**src/rtl/fft_seq_pkg.sv**
```systemverilog
// Shared types and helpers for the FFT frame sequencer.
// Holds the sequencer state encoding and the address bit-reversal.
package fft_seq_pkg;

  typedef enum logic [2:0] {
    S_IDLE,
    S_LOAD,
    S_START,
    S_RUN,
    S_UNLOAD
  } state_e;

  localparam int MAX_AW = 10;

  // Reverse all MAX_AW bits, then shift the low aw reversed bits into place.
  function automatic logic [MAX_AW-1:0] bitrev(
    input logic [MAX_AW-1:0] i,
    input int                aw
  );
    logic [MAX_AW-1:0] r;
    r = '0;
    for (int b = 0; b < MAX_AW; b++) begin
      r[MAX_AW-1-b] = i[b];
    end
    return r >> (MAX_AW - aw);
  endfunction

endpackage

```
**src/rtl/fft_seq_out_fifo.sv**
```systemverilog
// Two-entry skid FIFO carrying an output sample and its last tag.
// Push and pop may occur in the same cycle.
module fft_seq_out_fifo
  import fft_seq_pkg::*;
#(
  parameter int DW = 33
) (
  input  logic          clk_i,
  input  logic          rst_ni,
  input  logic          push_i,
  input  logic [DW-1:0] din_i,
  input  logic          pop_i,
  output logic [DW-1:0] dout_o,
  output logic [1:0]    count_o
);

  logic [DW-1:0] mem_q [2];
  logic          wptr_q, wptr_d;
  logic          rptr_q, rptr_d;
  logic [1:0]    count_q, count_d;

  always_comb begin
    wptr_d  = wptr_q ^ push_i;
    rptr_d  = rptr_q ^ pop_i;
    count_d = count_q + {1'b0, push_i} - {1'b0, pop_i};
  end

  always_ff @(posedge clk_i or negedge rst_ni) begin
    if (!rst_ni) begin
      wptr_q  <= 1'b0;
      rptr_q  <= 1'b0;
      count_q <= 2'd0;
    end else begin
      wptr_q  <= wptr_d;
      rptr_q  <= rptr_d;
      count_q <= count_d;
    end
  end

  always_ff @(posedge clk_i) begin
    if (push_i) mem_q[wptr_q] <= din_i;
  end

  assign dout_o  = mem_q[rptr_q];
  assign count_o = count_q;

endmodule

```
**src/rtl/fft_frame_sequencer.sv**
```systemverilog
// Frame controller: loads N samples into FFT RAM, starts the FFT,
// then streams the N results out through a valid/ready port.
module fft_frame_sequencer
  import fft_seq_pkg::*;
#(
  parameter  int N  = 16,
  parameter  int W  = 16,
  localparam int AW = $clog2(N)
) (
  input  logic          CLK,
  input  logic          RST_N,
  input  logic          bitrev_en,
  input  logic          in_valid,
  output logic          in_ready,
  input  logic [2*W-1:0] in_data,
  output logic          mem_we,
  output logic [AW-1:0] mem_addr,
  output logic [2*W-1:0] mem_wdata,
  input  logic [2*W-1:0] mem_rdata,
  output logic          fft_start,
  input  logic          fft_done,
  output logic          out_valid,
  input  logic          out_ready,
  output logic [2*W-1:0] out_data,
  output logic          out_last,
  output logic          busy,
  output logic [15:0]   frame_count
);

  localparam logic [AW:0] LAST = (AW+1)'(N - 1);
  localparam logic [AW:0] FULL = (AW+1)'(N);

  state_e        state_q, state_d;
  logic [AW:0]   idx_q, idx_d;
  logic          brev_q, brev_d;
  logic          infl_q, infl_last_q;
  logic [15:0]   fc_q, fc_d;
  logic          live_q;
  logic          rd_issue;
  logic          load_ok;
  logic          pop;
  logic [1:0]    fifo_count;
  logic [2:0]    occ;
  logic [AW-1:0] brev_addr;
  logic [2*W:0]  fifo_dout;

  assign brev_addr = AW'(bitrev(MAX_AW'(idx_q[AW-1:0]), AW));
  // live_q keeps the input port closed while reset is applied.
  assign load_ok   = live_q &&
                     (state_q == S_IDLE || state_q == S_LOAD);
  assign in_ready  = load_ok;
  assign out_valid = (fifo_count != 2'd0);
  assign {out_last, out_data} = fifo_dout;
  assign pop       = out_valid & out_ready;
  assign occ       = {1'b0, fifo_count} - {2'b0, pop} + {2'b0, infl_q};

  always_comb begin
    state_d   = state_q;
    idx_d     = idx_q;
    brev_d    = brev_q;
    fc_d      = fc_q;
    mem_we    = 1'b0;
    mem_addr  = '0;
    mem_wdata = '0;
    fft_start = 1'b0;
    rd_issue  = 1'b0;
    unique case (state_q)
      S_IDLE: begin
        if (in_valid && load_ok) begin
          brev_d    = bitrev_en;
          mem_we    = 1'b1;
          mem_wdata = in_data;
          idx_d     = (AW+1)'(1);
          state_d   = S_LOAD;
        end
      end
      S_LOAD: begin
        if (in_valid && load_ok) begin
          mem_we    = 1'b1;
          mem_addr  = brev_q ? brev_addr : idx_q[AW-1:0];
          mem_wdata = in_data;
          if (idx_q == LAST) begin
            idx_d   = '0;
            state_d = S_START;
          end else begin
            idx_d = idx_q + 1'b1;
          end
        end
      end
      S_START: begin
        fft_start = 1'b1;
        state_d   = S_RUN;
      end
      S_RUN: begin
        if (fft_done) state_d = S_UNLOAD;
      end
      S_UNLOAD: begin
        mem_addr = idx_q[AW-1:0];
        // Count the slot freed by this cycle's pop to sustain full rate.
        if (occ < 3'd2 && idx_q < FULL) begin
          rd_issue = 1'b1;
          idx_d    = idx_q + 1'b1;
        end
        if (pop && out_last) begin
          fc_d    = fc_q + 1'b1;
          idx_d   = '0;
          state_d = S_IDLE;
        end
      end
      default: state_d = S_IDLE;
    endcase
  end

  always_ff @(posedge CLK or negedge RST_N) begin
    if (!RST_N) begin
      state_q     <= S_IDLE;
      idx_q       <= '0;
      brev_q      <= 1'b0;
      fc_q        <= '0;
      infl_q      <= 1'b0;
      infl_last_q <= 1'b0;
      live_q      <= 1'b0;
    end else begin
      state_q     <= state_d;
      idx_q       <= idx_d;
      brev_q      <= brev_d;
      fc_q        <= fc_d;
      infl_q      <= rd_issue;
      infl_last_q <= rd_issue && (idx_q == LAST);
      live_q      <= 1'b1;
    end
  end

  fft_seq_out_fifo #(
    .DW(2*W+1)
  ) u_fifo (
    .clk_i  (CLK),
    .rst_ni (RST_N),
    .push_i (infl_q),
    .din_i  ({infl_last_q, mem_rdata}),
    .pop_i  (pop),
    .dout_o (fifo_dout),
    .count_o(fifo_count)
  );

  assign busy        = (state_q != S_IDLE);
  assign frame_count = fc_q;

endmodule

```
**config.mk**
```make
export PLATFORM = ihp-sg13g2
export DESIGN_NAME = fft_frame_sequencer
export DESIGN_NICKNAME = d
export VERILOG_FILES = /design/src/rtl/fft_seq_pkg.sv /design/src/rtl/fft_seq_out_fifo.sv /design/src/rtl/fft_frame_sequencer.sv
export SDC_FILE = /design/constraint.sdc
export NUM_CORES = 1
export LEC_CHECK = 0
export ABC_AREA = 1
export BUFFER_PORTS_ARGS = -buffer_cell sg13g2_buf_2
export CAP_MARGIN = 30
export CORE_AREA = 18 18 146 149
export CTS_CLUSTER_SIZE = 4
export DETAILED_ROUTE_END_ITERATION = 10
export DIE_AREA = 0 0 164 167
export PLACE_DENSITY = 0.89
export SLEW_MARGIN = 10
export SYNTH_ARGS = -nofsm -noshare
export SYNTH_HDL_FRONTEND = slang
export SYNTH_HIERARCHICAL = 1
export SYNTH_SLANG_ARGS = --single-unit
```
**constraint.sdc**
```tcl
create_clock -name CLK -period 4.1 [get_ports CLK]
set_input_delay 0.82 -clock CLK [delete_from_list [all_inputs] [get_ports CLK]]
set_output_delay 0.82 -clock CLK [all_outputs]
set_load 0.005 [all_outputs]
```
==> out/metrics.yaml, run 1 <==
powerDensity_mw_per_mm2: 315
layout.cells.non_filler: 775
worst_slew_pin_slew_ns: 0.247
relSlewSlack: 0.901
drt_pass1_iterations: 4
max_freq_ghz: 0.420
clk_pin_slew_ns: 0.04
synth_warnings: 4
drv_slew: 0
critPathKind: "input port to primary output"
grt_pass1_wl_mm: 26.4
maxCapViolCount: 0
vias: 3917
start_util: 0.534
diodes: 0
avgViaCountPerCell: 5.05
cts_buffers: 17
postSynthCellCount: 509
gp_congestion: 0.642
critPathLaunchType: "input port"
globalRouteOverflowTotal: 0
nWellTaps: 0
fp-row-count: 34
syn_avg_cell_area_sq_um: 17.2
final_cell_mix: "buf_2, dfrbpq_1, nand2_1, o21ai_1, inv_1"
hp-class: "register to register"
drc: 0
end_kind: "primary output"
port_buffers: 159
die_y_um: 167
grt_pass1_vias: 4175
syn_area_sq_mm: 0.00876
setup_violations: 0
grt_max_degree: 17
num-fill-cells: 808
cp_data_arrival_time_ns: 1.56
synth_cell_types: 30
ctsHtreeMaxLevel: 4
ir_drop_uv: 2370
critPathMaxFanout: 8
antenna_found_initial: 0
num-nets-final: 833
status: "finished, violations left"
place_hpwl_mm: 13.5
required_ns: 3.28
drt_iter0_drc: 196
clock_latency_ns: 0.33
hold_buffers: 0
ys_seq_area_frac: 0.548
dieArea_sq_mm: 0.0274
core_area_sq_mm: 0.0164
clock-skew-final_ns: 0.00279
ctsResizeCount: 0
finalCriticalPeriod_ns: 2.38
finalCritPeriodShare: 0.581
drt-total-wl_mm: 16.6
cts_setup_buffers: 0
num_io_pins: 160
drv_fanout: 1
cts_max_path_buffers: 2
final_common_cell: "buf_2"
failed_checks: "fanout limit"
clock-sinks: 98
syn_to_final_growth_pct: 25.3
clockRootBuffer: "buf_4"
finalHoldViolCount: 0
cts_tree: "done"
finalSetupTns_ns: 0
drive_above_1_share: 0.249
ant_nets: 0
place_inst: 744
wl_per_cell_um: 21.4
yosys_register_bits: 98
die_w_um: 164
p_leak_nw: 409
rsz0062_at_grt: "no"
grtUsageTotal: 0.0828
-- state kept, by name (all words and copies together), names as in the netlist --
signal and cells:
infl_last_q 1, u_fifo/count_o 2, u_fifo/rptr_q 1, live_q 1, u_fifo/wptr_q 1, u_fifo/mem_q 66, infl_q 1, frame_count 16
state_q 3, idx_q 5, brev_q 1
-- cell families (layout without fill, tap and decap cells) --
group / after synthesis / after routing / synth area share
AO/OA/AOI/OAI: 88 / 88 / 0.0919
flip-flops: 98 / 98 / 0.548
XOR/XNOR: 19 / 19 / 0.0315
multiplexers: 34 / 34 / 0.0704
other: 2 / 67 / 0.00166
buffers and inverters: 87 / 288 / 0.0874
AND/OR/NAND/NOR: 181 / 181 / 0.169
-- worst paths after layout --
check	from	to	slack [ns]	cells past startpoint
worst min register to register	frame_count[15]	frame_count[15]	0.28	1
min in group asynchronous	RST_N	frame_count[8]	0.69	1
max in group asynchronous	RST_N	idx_q[0]	2.62	4
worst min-delay path	frame_count[15]	frame_count[15]	0.28	1
worst max-delay path	in_valid	mem_addr[2]	1.72	8
worst max register to register	u_fifo/rptr_q	frame_count[12]	2.34	11
-- critical path: stages --
cell	delay, ns
buf_2	0.06
nand2_2	0.11
inv_2	0.07
nand2_1	0.05
o21ai_1	0.17
nand2_1	0.10
o21ai_1	0.07
buf_2	0.12
-- report_power, final --
part	switching [mW]	internal [mW]
Sequential	0.141	1.80
Clock	0.237	0.304
Combinational	0.479	0.500
-- cell type report --
class | instances | area, sq um | share of cell area
clock buffers | 17 | 392 | 0.0357
clock inverters | 14 | 76.2 | 0.00694
inverters | 65 | 363 | 0.0330
multi-input cells | 322 | 3180 | 0.290
flip-flops and latches | 98 | 4800 | 0.437
tie cells | 67 | 486 | 0.0443
repair buffers | 192 | 1680 | 0.153
-- metrics by stage --
stage	total power [mW]	hold slack, ns	setup WS (ns)	utilization	cell area (sq um)
2_1_floorplan	2.59	0.266	2.02	-	9240
5_1_grt	3.67	0.303	1.60	0.669	11000
3_3_place_gp	2.88	0.274	1.81	0.641	10500
6_report	3.46	0.280	1.72	0.669	11000
3_5_place_dp	2.93	0.272	1.74	0.641	10500
4_1_cts	3.49	0.283	1.74	0.669	11000
-- cells in the mapped netlist, drive strengths merged --
library cell / n / area, sq um
a21o: 1 / 12.7
a21oi: 6 / 54.4
a22oi: 2 / 21.7
and2: 1 / 9.07
buf: 22 / 403
dfrbpq: 98 / 4800
inv: 65 / 363
mux2: 34 / 617
nand2: 100 / 751
nand2b: 3 / 32.7
nand3: 9 / 81.6
nand4: 3 / 32.7
nor2: 19 / 149
nor2b: 38 / 352
nor3: 6 / 54.4
nor4: 1 / 10.9
o21ai: 79 / 717
or2: 1 / 10.9
tiehi: 2 / 14.5
xnor2: 13 / 189
xor2: 6 / 87.1
-- routing by layer --
metal	vias up	global-route usage	routed length (um)
Metal4	0	0	139
Metal3	42	0.135	7440
Metal5	-	0	0
Metal1	2151	-	-
Metal2	1724	0.203	8970
(Power assumes the default switching activity.)
==> run 2, diff against run 1 <==
Settings changed: CORE_AREA 18 18 146 149 to 18 18 149 152, DIE_AREA 0 0 164 167 to 0 0 167 170, PLACE_DENSITY 0.89 to 0.86.
Clock period 4.1 ns to 2.3 ns, I/O delays scaled along.
==> run 2 against run 1 <==
- the run still ends with fanout limit unresolved
- non-clock buffer count shrank 1
- global-route usage shrank 0.21 points
- worst hold slack is essentially flat
- final area is essentially flat
- sequential share of layout area is essentially flat
- cell count shrank 0.13%
- total power grew 78%
- flip-flop and latch count is the same
- critical path depth grew 1
- highest routed layer unchanged
==> out/metrics.yaml, run 2 (synthesized netlist as in run 1, its figures left out) <==
failed_checks: "fanout limit"
cts_buffers: 17
status: "finished, violations left"
port_buffers: 159
place_hpwl_mm: 13.7
max_freq_ghz: 0.498
final_common_cell: "buf_2"
drt_iter0_drc: 188
largest_reg_flops: 66
ant_nets: 0
utilization: 0.635
ff2ff_path_depth: 11
start_util: 0.507
fin_area_sq_mm: 0.0110
setup_violations: 0
dr_wl_metal3_mm: 7.55
cp_data_arrival_time_ns: 1.55
rsz0062_at_grt: "no"
required_ns: 1.84
globalRouteOverflowTotal: 0
antenna_found_initial: 0
clock-sinks: 98
gp_congestion: 0.620
ir_drop_uv: 9690
place_ws_ns: 0.586
grt_pass1_vias: 4141
wl_per_cell_um: 21.6
clk_pin_slew_ns: 0.04
num-nets-final: 832
critPathMaxFanout: 8
maxCapViolCount: 0
seq_power_share: 0.560
finalSetupTns_ns: 0
vias: 3872
holdPathStages: 1
cts_max_path_buffers: 2
metal2_length_mm: 9.02
powerDensity_mw_per_mm2: 562
hp-class: "register to register"
drive_above_1_share: 0.249
finalHoldViolCount: 0
drt_pass1_iterations: 4
nWellTaps: 0
clock_latency_ns: 0.33
drc: 0
diodes: 0
p_leak_nw: 458
avgViaCountPerCell: 5.00
hold_buffers: 0
drv_slew: 0
ctsResizeCount: 0
ctsHtreeMaxLevel: 4
die_w_um: 167
dieArea_sq_mm: 0.0284
end_kind: "primary output"
syn_to_final_growth_pct: 25.2
finalCriticalPeriod_ns: 2.01
relSlewSlack: 0.898
worst_hold_slack_ns: 0.279
clock-skew-final_ns: 0.00341
drt-total-wl_mm: 16.7
p_sw_frac: 0.247
clockRootBuffer: "buf_4"
cts_setup_buffers: 0
drv_fanout: 1
worst_slew_pin_slew_ns: 0.255
top_register: "u_fifo/mem_q"
placed_area_sq_mm: 0.0105
finalCritPeriodShare: 0.873
internal-power_mw: 4.64
num_io_pins: 160
p_clk_frac: 0.156
grt_max_degree: 17
fp-row-count: 35
final_cell_mix: "buf_2, dfrbpq_1, nand2_1, o21ai_1, inv_1"
metal4_wirelength_um: 123
p_switching_mw: 1.53
core_area_sq_mm: 0.0173
critPathKind: "register to primary output"
grtUsageTotal: 0.0808
die_y_um: 170
power_frac_comb: 0.283
critPathLaunchType: "register"
cts_tree: "done"
setup_slack_ns: 0.291
grt_pass1_wl_mm: 26.4
-- run 2: cell count changes in the layout (fill, tap and decap cells not counted), sizes merged --
cell	delta
buf	-1
-- run 2: final timing paths --
check	startpoint	end	slack (ns)
max in group asynchronous	RST_N	infl_last_q	1.44
min	frame_count[15]	frame_count[15]	0.28
min in group asynchronous	RST_N	frame_count[10]	0.33
min reg2reg	frame_count[15]	frame_count[15]	0.28
max	state_q[2]	mem_wdata[24]	0.29
max reg2reg	u_fifo/count_o[0]	frame_count[12]	0.83
-- run 2: worst max-delay path: stages (launching register included) --
cell	delay, ns
dfrbpq_1	0.19
nor2_1	0.09
inv_1	0.07
nor2b_1	0.11
nand2_2	0.14
buf_1	0.16
buf_1	0.14
buf_1	0.16
nor2b_1	0.08
buf_2	0.09
-- run 2: metal layers --
layer,vias up,track usage,part of all wire
Metal5,-,0,0
Metal4,0,0,0.0074
Metal3,39,0.132,0.45
Metal2,1680,0.199,0.54
Metal1,2153,-,-
-- run 2: through the flow --
stage,std cells,power (mW)
after floorplan,574,4.62
after global placement,743,5.13
after detailed placement,743,5.24
after CTS,774,6.22
after global routing,774,6.52
final,774,6.17
-- run 2: final cells by class --
type	count	area, sq um
flip-flops and latches	98	4800
clock inverters	14	76.2
tie cells	67	486
repair buffers	191	1670
multi-input cells	322	3180
fillers	894	6300
inverters	65	363
clock buffers	17	392
-- run 2: power by group through the flow --
stage / Sequential (mW) / Combinational [mW] / Clock, mW
floorplan: 3.40 / 1.22 / 0
global placement: 3.46 / 1.67 / 0
detailed placement: 3.48 / 1.75 / 0
CTS: 3.46 / 1.77 / 0.991
global route: 3.51 / 1.96 / 1.05
finish: 3.46 / 1.75 / 0.964
